File: src/rtl/counter_pkg.sv
// Shared encodings for the up/down counter: direction and boundary-mode values.
package counter_pkg;
  localparam logic DIR_UP    = 1'b1;
  localparam logic DIR_DOWN  = 1'b0;
  localparam logic MODE_WRAP = 1'b0;
  localparam logic MODE_SAT  = 1'b1;
endpackage

File: src/rtl/mod_updown_counter_step.sv
// Combinational next-value and terminal-event detection for one enabled counter step.
module count_step
  import counter_pkg::*;
#(
  parameter int WIDTH = 4
) (
  input  logic [WIDTH-1:0] count,
  input  logic             up_dn,
  input  logic             sat,
  input  logic [WIDTH-1:0] mod_max,
  output logic [WIDTH-1:0] next,
  output logic             term
);

  localparam logic [WIDTH-1:0] ONE = {{(WIDTH-1){1'b0}}, 1'b1};

  always_comb begin
    next = count;
    term = 1'b0;
    if (count > mod_max) begin
      // Out of range after a limit change: snap back into range, never terminal.
      next = (up_dn == DIR_UP && sat == MODE_WRAP) ? '0 : mod_max;
    end else if (up_dn == DIR_UP) begin
      if (count == mod_max) begin
        term = 1'b1;
        next = (sat == MODE_SAT) ? mod_max : '0;
      end else begin
        next = count + ONE;
      end
    end else if (up_dn == DIR_DOWN) begin
      if (count == '0) begin
        term = 1'b1;
        next = (sat == MODE_SAT) ? '0 : mod_max;
      end else begin
        next = count - ONE;
      end
    end
  end

endmodule

File: src/rtl/mod_updown_counter.sv
// Modulo up/down counter with load, wrap/saturate mode, terminal-count pulse and sticky overflow.
// Fully registered outputs; priority is rst > load > en > hold.
module mod_updown_counter #(
  parameter int          WIDTH     = 4,
  parameter int unsigned RESET_VAL = 0
) (
  input  logic             clk,
  input  logic             rst,
  input  logic             en,
  input  logic             up_dn,
  input  logic             sat,
  input  logic             load,
  input  logic [WIDTH-1:0] load_val,
  input  logic [WIDTH-1:0] mod_max,
  input  logic             clr_ovf,
  output logic [WIDTH-1:0] count,
  output logic             tc,
  output logic             ovf
);

  localparam logic [WIDTH-1:0] RST_COUNT = WIDTH'(RESET_VAL);

  logic [WIDTH-1:0] count_q, count_d;
  logic             tc_q, tc_d;
  logic             ovf_q, ovf_d;
  logic [WIDTH-1:0] step_next;
  logic             step_term;

  count_step #(.WIDTH(WIDTH)) u_step (
    .count   (count_q),
    .up_dn   (up_dn),
    .sat     (sat),
    .mod_max (mod_max),
    .next    (step_next),
    .term    (step_term)
  );

  always_comb begin
    count_d = count_q;
    tc_d    = 1'b0;
    ovf_d   = ovf_q & ~clr_ovf;
    if (load) begin
      count_d = (load_val > mod_max) ? mod_max : load_val;
    end else if (en) begin
      count_d = step_next;
      if (step_term) begin
        // Setting the sticky flag outranks a same-cycle clear.
        tc_d  = 1'b1;
        ovf_d = 1'b1;
      end
    end
  end

  always_ff @(posedge clk) begin
    if (rst) begin
      count_q <= RST_COUNT;
      tc_q    <= 1'b0;
      ovf_q   <= 1'b0;
    end else begin
      count_q <= count_d;
      tc_q    <= tc_d;
      ovf_q   <= ovf_d;
    end
  end

  assign count = count_q;
  assign tc    = tc_q;
  assign ovf   = ovf_q;

endmodule

File: config.mk
export PLATFORM = ihp-sg13g2
export DESIGN_NAME = mod_updown_counter
export DESIGN_NICKNAME = d
export VERILOG_FILES = /design/src/rtl/counter_pkg.sv /design/src/rtl/mod_updown_counter_step.sv /design/src/rtl/mod_updown_counter.sv
export SDC_FILE = /design/constraint.sdc
export NUM_CORES = 1
export LEC_CHECK = 0
export ABC_AREA = 1
export BUFFER_PORTS_ARGS = -buffer_cell sg13g2_buf_2
export CAP_MARGIN = 10
export CORE_AREA = 24 24 87 90
export CTS_CLUSTER_DIAMETER = 30
export DETAILED_ROUTE_END_ITERATION = 7
export DIE_AREA = 0 0 111 114
export PLACE_DENSITY = 0.56
export RECOVER_POWER = 100
export SLEW_MARGIN = 30
export SYNTH_ARGS = -nofsm -noshare
export SYNTH_HDL_FRONTEND = slang
export SYNTH_SLANG_ARGS = --single-unit
File: constraint.sdc
create_clock -name clk -period 1.83 [get_ports clk]
set_input_delay 0.183 -clock clk [delete_from_list [all_inputs] [get_ports clk]]
set_output_delay 0.183 -clock clk [all_outputs]
set_load 0.02 [all_outputs]
File: ihp-sg13g2_excerpts/config.mk
# Some lines of ihp-sg13g2/config.mk
# A value set with ?= is a default, which the design's own settings replace.
export DONT_USE_CELLS += \
sg13g2_lgcp_1 \
sg13g2_sighold \
sg13g2_slgcp_1 \
sg13g2_dfrbp_2
export CORE_MARGIN ?= 17.5
export PLACE_DENSITY ?= 0.65
export MIN_ROUTING_LAYER    ?= Metal2
export MAX_ROUTING_LAYER    ?= Metal5
File: ihp-sg13g2_excerpts/tech.lef
# Some lines of ihp-sg13g2/lef/sg13g2_tech.lef
LAYER Metal2
  TYPE ROUTING ;
  DIRECTION VERTICAL ;
  PITCH 0.48 ;
  WIDTH 0.20 ;
END Metal2
LAYER Metal3
  TYPE ROUTING ;
  DIRECTION HORIZONTAL ;
  PITCH 0.42 ;
  WIDTH 0.20 ;
END Metal3
LAYER Metal4
  TYPE ROUTING ;
  DIRECTION VERTICAL ;
  PITCH 0.48 ;
  WIDTH 0.20 ;
END Metal4
LAYER Metal5
  TYPE ROUTING ;
  DIRECTION HORIZONTAL ;
  PITCH 0.42 ;
  WIDTH 0.20 ;
END Metal5
# Some lines of ihp-sg13g2/lef/sg13g2_stdcell.lef
SITE CoreSite
  CLASS CORE ;
  SIZE 0.48 BY 3.78 ;
END CoreSite
File: ihp-sg13g2_excerpts/setRC.tcl
# Some lines of ihp-sg13g2/setRC.tcl
# kohm/um and pF/um, for estimates until the routed wires are extracted.
set_layer_rc -layer Metal2 -resistance 2.53519E-03 -capacitance 1.69121E-04
set_layer_rc -layer Metal3 -resistance 1.54329E-03 -capacitance 1.82832E-04
set_layer_rc -layer Metal4 -resistance 6.31424E-04 -capacitance 1.66454E-04
set_layer_rc -layer Metal5 -resistance 6.84051E-04 -capacitance 8.57431E-05
set_wire_rc -signal -resistance 2.07259E-03 -capacitance 1.73072E-04
set_wire_rc -clock -resistance 2.48603E-03 -capacitance 1.44812E-04
File: ihp-sg13g2_excerpts/cells.lib
/* Excerpt of the cell library that the flow read, with its values unchanged. It holds, for a
   selection of cell families, the type with the most instances after synthesis of run 1. It also
   covers part of the worst setup path after layout of run 1. Some of that path's arcs have their
   delay table, with only the index points near the path's slews and loads. Of an arc's conditions,
   only those that set its delay on the path are kept. Further tables are examples, with their first
   few index points only. Everything else is left out. */
/* ihp-sg13g2/lib/sg13g2_stdcell_typ_1p20V_25C.lib */
library (sg13g2_stdcell_typ_1p20V_25C) {
  delay_model : table_lookup;
  capacitive_load_unit (1,pf);
  leakage_power_unit : "1pW";
  time_unit : "1ns";
  voltage_unit : "1V";
  nom_temperature : 25;
  nom_voltage : 1.2;
  operating_conditions (sg13g2_stdcell_typ_1p20V_25C) {
    process : 1;
    temperature : 25;
    voltage : 1.2;
  }
  power_lut_template (POWER_7x7ds1) {
    variable_1 : input_transition_time;
    variable_2 : total_output_net_capacitance;
  }
  lu_table_template (TIMING_DELAY_7x7ds1) {
    variable_1 : input_net_transition;
    variable_2 : total_output_net_capacitance;
  }
  cell (sg13g2_a21oi_1) {
    area : 9.072;
    cell_leakage_power : 114.477;
    pin (Y) {
      direction : "output";
      function : "!((A1*A2)+B1)";
      max_capacitance : 0.3;
      timing () {
        related_pin : "B1";
        timing_sense : negative_unate;
        timing_type : combinational;
        when : "(A1 * !A2)";
        cell_fall (TIMING_DELAY_7x7ds1) {
          index_1 ("0.0186, 0.0966");
          index_2 ("0.0234, 0.039, 0.0648");
          values ( \
            "0.0743531, 0.10908, 0.166455", \
            "0.120523, 0.158282, 0.216673" \
          );
        }
      }
    }
    pin (A1) {
      direction : "input";
      capacitance : 0.00301392;
    }
    pin (A2) {
      direction : "input";
      capacitance : 0.00304949;
    }
    pin (B1) {
      direction : "input";
      capacitance : 0.00287829;
    }
  }
  cell (sg13g2_dfrbpq_1) {
    area : 48.9888;
    pin (Q) {
      direction : "output";
      function : "IQ";
      max_capacitance : 0.3;
      timing () {
        related_pin : "CLK";
        timing_sense : non_unate;
        timing_type : rising_edge;
        cell_rise (TIMING_DELAY_7x7ds1) {
          index_1 ("0.0186, 0.0966, 0.174");
          index_2 ("0.001, 0.0234, 0.039");
          values ( \
            "0.156312, 0.221556, 0.264872", \
            "0.193883, 0.259702, 0.303134", \
            "0.219552, 0.28525, 0.328671" \
          );
        }
      }
    }
    pin (CLK) {
      direction : "input";
      capacitance : 0.00276968;
    }
    pin (D) {
      direction : "input";
      capacitance : 0.00141962;
    }
    pin (RESET_B) {
      direction : "input";
      capacitance : 0.00508666;
    }
    ff (IQ,IQN) {
      clear : "RESET_B'";
      clocked_on : "CLK";
      next_state : "D";
    }
  }
  cell (sg13g2_inv_1) {
    area : 5.4432;
    cell_leakage_power : 63.0032;
    pin (Y) {
      direction : "output";
      function : "!(A)";
      max_capacitance : 0.3;
      timing () {
        related_pin : "A";
        timing_sense : negative_unate;
        timing_type : combinational;
        cell_fall (TIMING_DELAY_7x7ds1) {
          index_1 ("0.0966, 0.174, 0.3294");
          index_2 ("0.001, 0.0234");
          values ( \
            "0.0396842, 0.11785", \
            "0.0504068, 0.151895", \
            "0.0639681, 0.20284" \
          );
        }
      }
    }
    pin (A) {
      direction : "input";
      capacitance : 0.00286745;
    }
  }
  cell (sg13g2_nand2_1) {
    area : 7.2576;
    cell_leakage_power : 81.2456;
    pin (Y) {
      direction : "output";
      function : "!(A*B)";
      max_capacitance : 0.3;
      timing () {
        related_pin : "A";
        timing_sense : negative_unate;
        timing_type : combinational;
        cell_fall (TIMING_DELAY_7x7ds1) {
          index_1 ("0.0186, 0.0966");
          index_2 ("0.001, 0.0234");
          values ( \
            "0.0301493, 0.124142", \
            "0.0529312, 0.165599" \
          );
        }
      }
      timing () {
        related_pin : "B";
        timing_sense : negative_unate;
        timing_type : combinational;
        cell_fall (TIMING_DELAY_7x7ds1) {
          index_1 ("0.0186, 0.0966");
          index_2 ("0.001, 0.0234");
          values ( \
            "0.0350609, 0.128175", \
            "0.0596944, 0.16506" \
          );
        }
      }
      internal_power () {
        related_pin : "B";
        rise_power (POWER_7x7ds1) {
          index_1 ("0.0186, 0.0966, 0.174");
          index_2 ("0.001, 0.0234");
          values ( \
            "0.00191815, 0.00206323", \
            "0.00176814, 0.00192937", \
            "0.00188254, 0.00186873" \
          );
        }
      }
    }
    pin (A) {
      direction : "input";
      capacitance : 0.00288593;
    }
    pin (B) {
      direction : "input";
      capacitance : 0.00297812;
    }
  }
  cell (sg13g2_nor2_1) {
    area : 7.2576;
    cell_leakage_power : 82.9235;
    pin (Y) {
      direction : "output";
      function : "!(A+B)";
      max_capacitance : 0.3;
    }
    pin (A) {
      direction : "input";
      capacitance : 0.00304068;
    }
    pin (B) {
      direction : "input";
      capacitance : 0.00291906;
    }
  }
  cell (sg13g2_nor2_2) {
    area : 10.8864;
    pin (Y) {
      direction : "output";
      function : "!(A+B)";
      max_capacitance : 0.3;
      timing () {
        related_pin : "A";
        timing_sense : negative_unate;
        timing_type : combinational;
        cell_rise (TIMING_DELAY_7x7ds1) {
          index_1 ("0.0186, 0.0966");
          index_2 ("0.001, 0.0234");
          values ( \
            "0.0393946, 0.106203", \
            "0.0627281, 0.136898" \
          );
        }
      }
    }
    pin (A) {
      direction : "input";
      capacitance : 0.00580332;
    }
    pin (B) {
      direction : "input";
      capacitance : 0.00560432;
    }
  }
}
Word level (Yosys, flattened, before mapping)
Cells that the tools add are included. W data, S select, Z words.

Add/sub/neg operators: 2. $lt $le $gt $ge: 2. Eq/ne operators: 1. Mux-type cells: 18. Bitwise logic cells: 4. Reductions and logical operators: 4.

Operator list (number): $mux W4 (10); $gt A4 B4 Y1 (2); $mux W1 (8); $add A4 B1 Y4 const B (1); $eq A4 B4 Y1 (1); $logic_not A4 Y1 (1); $sub A4 B1 Y4 const B (1); $not A1 Y1 (3); $reduce_or A3 Y1 (1); $reduce_bool A2 Y1 (1); $and A1 B1 Y1 (1); $logic_and A1 B1 Y1 (1).

Bits in registers: 6. Bits of input ports: 15. Output and inout port bits: 6. Word-level logic and storage cells: 34.

Logic depth before layout (Yosys ltp)
Gate-level depths: netlist of run 1.

Word-level depth: 7. Gate-level depth with buffers: 14. Gate-level depth less buffers: 13.

Modules after synthesis
Synthesis of run 1 repeated with hierarchy kept, for this count alone.

Cells, all modules: 151. Area, all modules: 1540.3 um^2.

Modules (own cells, without submodules): count_step (times used 1, cells an instance 97, area each 827.4 um^2, seq. area each 0.0 um^2); mod_updown_counter (times used 1, cells an instance 54, area each 712.9 um^2, seq. area each 293.9 um^2).

Worst setup path before layout of run 1
No wires, ideal clock.

Kind: flip-flop to flip-flop. From: register count_q[0], in the netlist count[0]. To: register count_q[3], in the netlist count[3]. Library setup time: 0.116 ns. Data arrival time: 0.939 ns. Path slack: 0.775 ns. Cell stages (with the launch flop): 13. Path buffers: 0. Period minus slack after synthesis: 1.055 ns. Path through: dfrbpq_1 > inv_4 > nand2_1 > nand2_1 > nor2_2 > nand2_2 > inv_2 > a21oi_2 > nor2_1 > nand2_1 > nand2_1 > nand2_1 > nand2b_2.

Cells in the longest elaborated chain, start to end: 6. Elaborated cells between the ends (all ways): 11. Classes of those cells: 2 x add/sub; 1 x order compare; 1 x eq/ne; 6 x mux; 1 x reduce/logical.

Ends and longest elaborated chain: start: declaration (line mod_updown_counter.sv:23) `logic [WIDTH-1:0] count_q, count_d;`; start signal: assignment (line mod_updown_counter.sv:60) `count_q <= count_d;`; $sub A4 B1 Y4 (tied with other cells) (line mod_updown_counter_step.sv:35) `next = count - ONE;`; $mux W4, on equally long branches (line mod_updown_counter_step.sv:31, mod_updown_counter_step.sv:24); $mux W4 (line mod_updown_counter_step.sv:23) `end else if (up_dn == DIR_UP) begin`; $mux W4 (*) (line mod_updown_counter_step.sv:20) `if (count > mod_max) begin`; $mux W4 (*) (line mod_updown_counter.sv:44) `end else if (en) begin`; $mux W4 (*) (line mod_updown_counter.sv:42) `if (load) begin`.

Every way passes the cells marked *; elsewhere a longest branch is shown, timed or not. The select of a mux whose other input is x is not followed. A chain may end at the register's enable or synchronous reset.

Final worst setup path of run 1
From: register count_q[0], in the netlist count[0]. To: register count_q[0], in the netlist count[0].

Same word-level chain as after synthesis.

The excerpt's cells in the synthesized netlist of run 1
Instances and area: nand2_1 (number 64, total area 464.5 um^2); nor2_1 (number 14, total area 101.6 um^2); inv_1 (number 14, total area 76.2 um^2); a21oi_1 (number 10, total area 90.7 um^2); dfrbpq_1 (number 6, total area 293.9 um^2); nor2_2 (number 3, total area 32.7 um^2); types not in the excerpt (15) (number 38, total area 442.7 um^2); all cells (number 149, total area 1502.3 um^2).

Cell delays on the worst setup path of the routed design of run 1
Extracted parasitics: loads include the wires, and delays are computed at the effective capacitance, not at the whole load.

Kind: flip-flop to flip-flop. Launch clock arrival: 0.1425 ns.

Arc by arc: dfrbpq_1 (timing arc CLK to Q, edge in and out rise to rise, wire delay to the input 0.0000 ns, input slew 0.0381 ns, fanout 6, output load 0.0329 pF, cell delay 0.2572 ns); inv_1 (timing arc A to Y, edge in and out rise to fall, wire delay to the input 0.0006 ns, input slew 0.1388 ns, fanout 4, output load 0.0178 pF, cell delay 0.1136 ns); nand2_1 (timing arc A to Y, edge in and out fall to rise, wire delay to the input 0.0002 ns, input slew 0.0884 ns, fanout 2, output load 0.0080 pF, cell delay 0.0676 ns); nand2_1 (timing arc A to Y, edge in and out rise to fall, wire delay to the input 0.0001 ns, input slew 0.0534 ns, fanout 2, output load 0.0121 pF, cell delay 0.0910 ns); nor2_2 (timing arc A to Y, edge in and out fall to rise, wire delay to the input 0.0001 ns, input slew 0.0827 ns, fanout 1, output load 0.0048 pF, cell delay 0.0708 ns); nand2_1 (timing arc B to Y, edge in and out rise to fall, wire delay to the input 0.0000 ns, input slew 0.0434 ns, fanout 5, output load 0.0221 pF, cell delay 0.1342 ns); inv_1 (timing arc A to Y, edge in and out fall to rise, wire delay to the input 0.0002 ns, input slew 0.1378 ns, fanout 2, output load 0.0104 pF, cell delay 0.0870 ns); a21oi_1 (timing arc B1 to Y, edge in and out rise to fall, wire delay to the input 0.0001 ns, input slew 0.0698 ns, fanout 8, output load 0.0320 pF, cell delay 0.1247 ns); nor2_1 (timing arc B to Y, edge in and out fall to rise, wire delay to the input 0.0004 ns, input slew 0.1952 ns, fanout 1, output load 0.0049 pF, cell delay 0.1029 ns); nand2_1 (timing arc B to Y, edge in and out rise to fall, wire delay to the input 0.0000 ns, input slew 0.0856 ns, fanout 1, output load 0.0034 pF, cell delay 0.0673 ns); nand2_1 (timing arc A to Y, edge in and out fall to rise, wire delay to the input 0.0000 ns, input slew 0.0380 ns, fanout 1, output load 0.0043 pF, cell delay 0.0380 ns); nand2_1 (timing arc A to Y, edge in and out rise to fall, wire delay to the input 0.0000 ns, input slew 0.0452 ns, fanout 1, output load 0.0061 pF, cell delay 0.0606 ns); nand2_1 (timing arc A to Y, edge in and out fall to rise, wire delay to the input 0.0001 ns, input slew 0.0500 ns, fanout 1, output load 0.0030 pF, cell delay 0.0376 ns).

Data arrival time: 1.3969 ns. Required time: 1.8592 ns. Path slack: 0.4623 ns.

==> flow_summary.ini, run 1 <==
[outcome]
outcome = finished, final reports clean

[route]
top_signal_layer_used = Metal4
drt-pass1-iter-count = 4
wl_metal4_um = 86
drtAntennaViolNets = 0
routed_wirelength_um = 3223
post_drt_via_cell_ratio = 5.124
vias = 907
detailroute.wirelength.metal3_um = 1481
route.detailed.drc = 0
route.detailed.wl_per_inst_um = 18.21
wirelength_metal2_um = 1655
drt_iter0_drc = 65

[sta]
fmax_mhz = 731.1
worst_slew_pin_slew_ps = 288.1
final_hold_vios = 0
pins_over_their_fanout_limit = 0
unrepaired_setup_endpoints_after_global_routing = false
final_min_period_over_clock_period = 0.7474
timing.max_slew.rel_slack = 0.8851
setup_tns_ps = 0
timing_max_transition_violations_final = 0
setup_viol_count_final = 0
post-route-min-period_ps = 1368
clock-skew-final_ps = 2.376

[grt]
grt-ovfl-total = 0
grt_start_max_net_pins = 9
first_global_vias = 938
antenna_found_initial = 0
grt_first_pass_wirelength_um = 5191
grt_util_all_layers = 0.03648

[cts]
ctsHoldBuffers = 0
cts_repair_resize_count = 0
clock_latency_of_the_later_clocked_register_in_the_worst_skew_pair_ps = 140
clock_tree.root_cell = sg13g2_buf_2
cts_made_buffers = 3
cts_max_level = 1
cts_tree = built
cts_max_path_buffers = 2
cts_post_setup_buffers_inserted = 0
clk_transition_reported_paths_ps = 40
cts_num_sinks = 6

[layout]
antenna_cells_inserted = 0
post_layout_nonfiller_instances = 177
multi_input_comb_area_um2 = 1034
register_area_um2 = 293.9
nets = 194
layout.filler_cells = 265
area.growth.synth_to_final_pct = 11.96
post_route_cells_drive_above_1_share = 0.1638

[pwr]
ir_drop_worst_case_vdd_v = 0.003384
p_per_area_nw_per_um2 = 241.5
leakage_uw = 0.1346

[logic_synthesis]
mappedNetlistArea_um2 = 1502
synth_top_area_frac = 0.3092
ys_ff_latch = 6
syn_inst = 149
yosys_warns = 1
netlist_top_cells_area = sg13g2_nand2_1, sg13g2_dfrbpq_1, sg13g2_nor2_1, sg13g2_a21oi_1, sg13g2_inv_1
synth.lib_cells_used.distinct = 21
postSynthAreaPerCell_um2 = 10.08
postSynth.topFlopCell = sg13g2_dfrbpq_1
cell_types_with_the_highest_counts_after_synthesis = sg13g2_nand2_1, sg13g2_inv_1, sg13g2_nor2_1
yosys.cell_count.top_type = sg13g2_nand2_1
yosysSeqAreaShare = 0.1957
yosysTopAreaCell = sg13g2_nand2_1

[floorplanning]
die_area_um2 = 12650
number_of_primary_i_o_pins = 21
nWellTaps = 0
initial_utilization = 0.3950
core_area_um2 = 3803
rows = 16
die_w_um = 111
die_h_um = 114

[setup_path]
path_class = register to register
length_in_cells_of_the_worst_reg_to_reg_path = 12
worst_ep_required_time_ps = 1860
regToRegEndpoint = count[0]$_SDFFE_PP0P_
critical_path.reg2reg.startpoint = count[0]$_SDFFE_PP0P_
critical_path_peak_fanout = 8
launch_point_of_the_worst_path = count[0]$_SDFFE_PP0P_
regToRegSetupSlack_ps = 460
setup.worst_path.start_class = register
cp.arrival_ps = 1400
timing.critical_path.to_type = register
critPathCapture = count[0]$_SDFFE_PP0P_

[hold_path]
holdCritPathClass = input pin to register

[place]
placed_cells = 174
detailed_place_hpwl_um = 2789
port_buffers = 20
gp_congestion = 0.4968

[job]
timing.max_cap.violations = 0
==> flip-flops by register name (all words and copies together) (netlist names) <==
register  count
count         4
ovf           1
tc            1
==> worst min-delay path by stage <==
stage	startpoint	endpoint	slack, ps	cells after the start
after global placement	ovf$_SDFF_PP0_	ovf$_SDFF_PP0_	300	1
final	rst	count[3]$_SDFFE_PP0P_	260	3
after global routing	clr_ovf	ovf$_SDFF_PP0_	250	3
after floorplan	load	tc$_SDFF_PP0_	310	3
after CTS	clr_ovf	ovf$_SDFF_PP0_	260	3
after detailed placement	ovf$_SDFF_PP0_	ovf$_SDFF_PP0_	300	1
==> worst max-delay path: stages, from the launching register on <==
cell and delay, ps:
sg13g2_dfrbpq_1 260, sg13g2_inv_1 110, sg13g2_nand2_1 70, sg13g2_nand2_1 90, sg13g2_nor2_2 70, sg13g2_nand2_1 130, sg13g2_inv_1 90, sg13g2_a21oi_1 120
sg13g2_nor2_1 100, sg13g2_nand2_1 70, sg13g2_nand2_1 40, sg13g2_nand2_1 60, sg13g2_nand2_1 40
==> kinds of logic (layout without fill, tap and decap cells) <==
logic type             count (synthesis)  count (layout)  synth area share
other                                  1               6          0.004831
AND/OR/NAND/NOR                       99              99            0.5229
flip-flops                             6               6            0.1957
XOR/XNOR                               5               5           0.04831
AO/OA/AOI/OAI                         19              19            0.1232
buffers and inverters                 19              42            0.1051
==> area by class of cell <==
class | count | area share
Tie cell | 6 | 0.02589
Clock buffer | 3 | 0.01618
Timing Repair Buffer | 21 | 0.1057
Multi-Input combinational cell | 123 | 0.6149
Sequential cell | 6 | 0.1748
Inverter | 18 | 0.06257
==> where the power goes <==
group | total (µW) | switching (µW) | internal, µW
logic | 145 | 91.1 | 54.0
clock network | 60.2 | 27.9 | 32.1
registers | 201 | 10.5 | 190
total | 406 | 130 | 276
==> cells in the final DEF (no fill, tap or decap), types with 2 or more instances in the layout <==
cell / instances
sg13g2_xnor2_1: 3
sg13g2_inv_1: 16
sg13g2_buf_2: 17
sg13g2_nand3_1: 7
sg13g2_nor2_2: 3
sg13g2_o21ai_1: 6
sg13g2_a21oi_1: 11
sg13g2_buf_1: 7
sg13g2_nor2b_1: 2
sg13g2_nor2_1: 14
sg13g2_dfrbpq_1: 6
sg13g2_xor2_1: 2
sg13g2_nand2_1: 65
sg13g2_a21o_1: 2
sg13g2_tiehi: 6
sg13g2_nand2_2: 5
==> layer usage <==
metal,up-vias,track usage
Metal2,381,0.08947
Metal1,512,-
Metal3,14,0.06024
Metal4,0,0
Metal5,-,0
==> through the flow <==
step / hold WS, ps / worst slack, ps / utilization / cell area (µm²) / power, µW
after floorplan: 311.1 / 774.8 / - / 1539 / 308.5
after global placement: 297.9 / 589.9 / 0.4423 / 1682 / 354.3
after detailed placement: 304.8 / 571.4 / 0.4423 / 1682 / 353.0
after CTS: 258.9 / 628.0 / 0.4494 / 1709 / 412.8
after global routing: 248.3 / 245.8 / 0.4423 / 1682 / 435.6
final: 256.5 / 462.3 / 0.4423 / 1682 / 406.1
(Power assumes the default switching activity.)
==> inputs of run 2 (changes only) <==
==> constraint.sdc (replaced) <==
create_clock -name clk -period 1.4 [get_ports clk]
set_input_delay 0.14 -clock clk [delete_from_list [all_inputs] [get_ports clk]]
set_output_delay 0.14 -clock clk [all_outputs]
set_load 0.02 [all_outputs]
==> flow_summary.ini, run 2 (same netlist as run 1, synthesis figures left out) <==
[outcome]
outcome = finished, final reports clean

[route]
drtAntennaViolNets = 0
route.detailed.drc = 0
route.detailed.wl_per_inst_um = 19.25
post_drt_via_cell_ratio = 5.379
routed_wirelength_um = 3407
vias = 952
drt_iter0_drc = 54
drt-pass1-iter-count = 4

[setup_path]
setup.worst_path.start_class = register
crit_path_depth = 12
critical-path-slowest-cell = sg13g2_dfrbpq_1
path_cells = inv_4 -> nand2_1 -> nand2_1 -> nor2_1 -> nand2_2 -> inv_2 -> a21oi_2 -> nor2_1 -> nand2_1 -> nand2_1 -> nand2_1 -> nand2_1
path_class = register to register
critical_path_peak_fanout = 8
length_in_cells_of_the_worst_reg_to_reg_path = 12
critPathMostFrequentCell = sg13g2_nand2_1
timing.critical_path.slowest_cell_delay_ps = 270
path_delay_family = simple AND/OR/NAND/NOR gates
cp.arrival_ps = 1240
timing.critical_path.to_type = register
cp.buffers_inverters = 2
worst_ep_required_time_ps = 1430

[pwr]
ir_drop_worst_case_vdd_v = 0.003165
p_per_area_nw_per_um2 = 317.8
power.total_uw = 538.6
leakage_uw = 0.1337

[cts]
cts_max_path_buffers = 2
cts_tree = built
clock_tree.root_cell = sg13g2_buf_2
cts_post_setup_buffers_inserted = 0
ctsHoldBuffers = 0
clock_latency_of_the_later_clocked_register_in_the_worst_skew_pair_ps = 140
cts_max_level = 1
clk_transition_reported_paths_ps = 40
cts_num_sinks = 6
cts_repair_resize_count = 0
cts_made_buffers = 3

[sta]
hold_slack_ps = 214.5
pins_over_their_fanout_limit = 0
final_hold_vios = 0
setup_viol_count_final = 0
timing.max_slew.rel_slack = 0.9349
setup_tns_ps = 0
final_min_period_over_clock_period = 0.8655
unrepaired_setup_endpoints_after_global_routing = false
post-route-min-period_ps = 1212
clock-skew-final_ps = 4.113
timing_max_transition_violations_final = 0
fmax_mhz = 825.3
worst_slew_pin_slew_ps = 163.2

[job]
timing.max_cap.violations = 0

[grt]
grt_first_pass_wirelength_um = 5457
first_global_vias = 954
grt_util_all_layers = 0.03846
grt_start_max_net_pins = 9
antenna_found_initial = 0
grt-ovfl-total = 0

[layout]
layout_common_cells = sg13g2_nand2_1, sg13g2_buf_2, sg13g2_nor2_1, sg13g2_inv_1, sg13g2_a21oi_1
layout.filler_cells = 267
final_common_cell = sg13g2_nand2_1
multi_input_comb_area_um2 = 1040
area.growth.synth_to_final_pct = 12.80
nets = 194
register_area_um2 = 293.9
antenna_cells_inserted = 0
post_route_cells_drive_above_1_share = 0.1808
max_ffs_per_register = 4

[place]
gp_congestion = 0.4935
port_buffers = 20
detailed_place_hpwl_um = 2926

[floorplanning]
die_w_um = 111
rows = 16
number_of_primary_i_o_pins = 21
die_h_um = 114
core_area_um2 = 3803
die_area_um2 = 12650
initial_utilization = 0.3950
nWellTaps = 0

[hold_path]
holdPathStages = 3
holdCritPathClass = input pin to register
run 2: tightest hold or removal path, stage by stage:
cell           delay [ps]
sg13g2_buf_2           50
sg13g2_nor2_1          30
sg13g2_a21o_1         100
run 2: layer usage:
layer	wire length [µm]	up-vias	part of all wire	global-route usage
Metal4	132	0	0.039	0
Metal5	0	-	0	0
Metal2	1706	412	0.50	0.09487
Metal1	-	515	-	-
Metal3	1569	25	0.46	0.06309
run 2: area by class of cell:
cell class,instances,area share
Multi-Input combinational cell,123,0.6135
Sequential cell,6,0.1734
Timing Repair Buffer,21,0.1049
Inverter,18,0.06638
Tie cell,6,0.02570
Clock buffer,3,0.01606
run 2: path summary, 6_finish.rpt:
check	start	end	slack (ps)
worst max-delay path	count[0]$_SDFFE_PP0P_	count[0]$_SDFFE_PP0P_	190
worst min-delay path	clr_ovf	ovf$_SDFF_PP0_	210
worst max register to register	count[0]$_SDFFE_PP0P_	count[0]$_SDFFE_PP0P_	190
worst min register to register	ovf$_SDFF_PP0_	ovf$_SDFF_PP0_	310
run 2: where the power goes:
group	internal, µW	switching, µW	total, µW
Sequential	249	14.1	263
Combinational	71.8	122	194
Clock	42.1	39.8	82.0
run 2: stage by stage:
stage	worst slack, ps	util	cell area [µm²]	cells
after floorplan	344.8	-	1539	154
after global placement	225.8	0.4423	1682	174
after detailed placement	208.5	0.4423	1682	174
after CTS	199.4	0.4494	1709	177
after global routing	37.74	0.4456	1695	177
final	188.3	0.4456	1695	177
==> inputs of run 3 (changes only) <==
==> constraint.sdc (replaced) <==
create_clock -name clk -period 1.45 [get_ports clk]
set_input_delay 0.145 -clock clk [delete_from_list [all_inputs] [get_ports clk]]
set_output_delay 0.145 -clock clk [all_outputs]
set_load 0.02 [all_outputs]
==> flow_summary.ini, run 3 (same netlist as run 1, synthesis figures left out) <==
[sta]
post-route-min-period_ps = 1224
setup_tns_ps = 0
worst_slew_pin_slew_ps = 174.2
unrepaired_setup_endpoints_after_global_routing = false
final_hold_vios = 0
setup_viol_count_final = 0
fmax_mhz = 817.0
final_min_period_over_clock_period = 0.8441
timing_max_transition_violations_final = 0
pins_over_their_fanout_limit = 0
timing.max_slew.rel_slack = 0.9305
clock-skew-final_ps = 0.8060

[floorplanning]
rows = 16
nWellTaps = 0
number_of_primary_i_o_pins = 21
die_w_um = 111
core_area_um2 = 3803
initial_utilization = 0.3950
die_area_um2 = 12650
die_h_um = 114

[layout]
nets = 194
layout.filler_cells = 271
post_route_cells_drive_above_1_share = 0.1808
antenna_cells_inserted = 0
final_common_cell = sg13g2_nand2_1
max_ffs_per_register = 4
area.growth.synth_to_final_pct = 12.80
layout_common_cells = sg13g2_nand2_1, sg13g2_buf_2, sg13g2_nor2_1, sg13g2_inv_1, sg13g2_a21oi_1

[place]
gp_congestion = 0.4987
detailed_place_hpwl_um = 2939
port_buffers = 20

[cts]
cts_max_path_buffers = 2
clock_tree.root_cell = sg13g2_buf_2
cts_num_sinks = 6
cts_post_setup_buffers_inserted = 0
clock_latency_of_the_later_clocked_register_in_the_worst_skew_pair_ps = 150
cts_tree = built
cts_max_level = 1
cts_repair_resize_count = 0
clk_transition_reported_paths_ps = 40
ctsHoldBuffers = 0
cts_made_buffers = 3

[route]
route.detailed.drc = 0
post_drt_via_cell_ratio = 5.232
routed_wirelength_um = 3412
route.detailed.wl_per_inst_um = 19.28
drtAntennaViolNets = 0
vias = 926
drt_iter0_drc = 58
drt-pass1-iter-count = 4

[grt]
first_global_vias = 921
grt_util_all_layers = 0.03788
grt_first_pass_wirelength_um = 5342
grt_start_max_net_pins = 9
antenna_found_initial = 0
grt-ovfl-total = 0

[setup_path]
critical-path-slowest-cell = sg13g2_dfrbpq_1
path_class = register to register
critical_path_peak_fanout = 6
cp.buffers_inverters = 1
path_delay_family = simple AND/OR/NAND/NOR gates
length_in_cells_of_the_worst_reg_to_reg_path = 12
worst_ep_required_time_ps = 1480
timing.critical_path.to_type = register
regToRegSetupSlack_ps = 230
critPathMostFrequentCell = sg13g2_nand2_1
regToRegEndpoint = count[3]$_SDFFE_PP0P_
cp.arrival_ps = 1260
critical_path.reg2reg.startpoint = count[0]$_SDFFE_PP0P_
timing.critical_path.slowest_cell_delay_ps = 280
path_cells = inv_4 -> nand2_1 -> nand2_1 -> nor2_1 -> nand2_2 -> nor2_2 -> nand2_1 -> nand2_1 -> nand2_1 -> nand2_1 -> nand2_1 -> nand2b_2
setup.worst_path.start_class = register

[hold_path]
worstHoldEndpoint = count[3]$_SDFFE_PP0P_
holdPathStages = 3
holdCritPathClass = input pin to register
min_delay_src = rst

[pwr]
ir_drop_worst_case_vdd_v = 0.002521
power.combinational.fraction = 0.357
power.total_uw = 520.9
total_switching_power_uw = 170.9
power_switching_share = 0.3281
p_clk_frac = 0.155
p_per_area_nw_per_um2 = 307.4
leakage_uw = 0.1322
cellInternalPower_uw = 349.9
sequentialPowerShare = 0.488

[outcome]
outcome = finished, final reports clean

[job]
timing.max_cap.violations = 0
==> run 3: cell counts in the layout (fill, tap and decap cells not counted) <==
Identical to the previous run, type by type.
==> run 3: per-stage QoR <==
stage | instances | util | setup slack (ps) | area [µm²] | hold slack [ps]
floorplan | 154 | - | 394.8 | 1539 | 273.1
global placement | 174 | 0.4423 | 267.0 | 1682 | 297.4
detailed placement | 174 | 0.4423 | 244.9 | 1682 | 304.6
CTS | 177 | 0.4494 | 229.9 | 1709 | 213.0
global route | 177 | 0.4456 | 81.68 | 1695 | 206.7
finish | 177 | 0.4456 | 226.0 | 1695 | 215.3
==> run 3: power groups by stage <==
stage,logic (µW),clock network [µW],registers [µW]
floorplan,129,0,260
global placement,191,0,257
detailed placement,190,0,257
CTS,190,83.3,255
global route,212,92.5,256
finish,186,80.7,254
==> run 3: worst max path at each step <==
stage               cells after the start             startpoint               endpoint  slack, ps
CTS                                    12  count[0]$_SDFFE_PP0P_  count[3]$_SDFFE_PP0P_        230
global route                           12  count[0]$_SDFFE_PP0P_  count[3]$_SDFFE_PP0P_         80
floorplan                              12  count[0]$_SDFFE_PP0P_  count[3]$_SDFFE_PP0P_        390
detailed placement                     12  count[0]$_SDFFE_PP0P_  count[3]$_SDFFE_PP0P_        240
global placement                       12  count[0]$_SDFFE_PP0P_  count[3]$_SDFFE_PP0P_        270
finish                                 12  count[0]$_SDFFE_PP0P_  count[3]$_SDFFE_PP0P_        230
==> run 3: worst register-to-register path: stages (launching register included) <==
cell	delay [ps]
sg13g2_dfrbpq_1	280
sg13g2_inv_4	60
sg13g2_nand2_1	50
sg13g2_nand2_1	70
sg13g2_nor2_1	110
sg13g2_nand2_2	120
sg13g2_nor2_2	120
sg13g2_nand2_1	70
sg13g2_nand2_1	40
sg13g2_nand2_1	50
sg13g2_nand2_1	40
sg13g2_nand2_1	80
sg13g2_nand2b_2	30
==> run 3: final cells by class <==
type | instances | area [µm²] | area share
Multi-Input combinational cell | 123 | 1040 | 0.6135
Clock buffer | 3 | 27.22 | 0.01606
Timing Repair Buffer | 21 | 177.8 | 0.1049
Inverter | 18 | 112.5 | 0.06638
Tie cell | 6 | 43.55 | 0.02570
Sequential cell | 6 | 293.9 | 0.1734
==> run 3: routing by layer <==
| layer | global-route usage | wire length (µm) | up-vias | share of wire |
|---|---|---|---|---|
| Metal1 | - | - | 513 | - |
| Metal2 | 0.09410 | 1773 | 396 | 0.52 |
| Metal3 | 0.05968 | 1537 | 17 | 0.45 |
| Metal4 | 0.002700 | 101 | 0 | 0.030 |
| Metal5 | 0 | 0 | - | 0 |
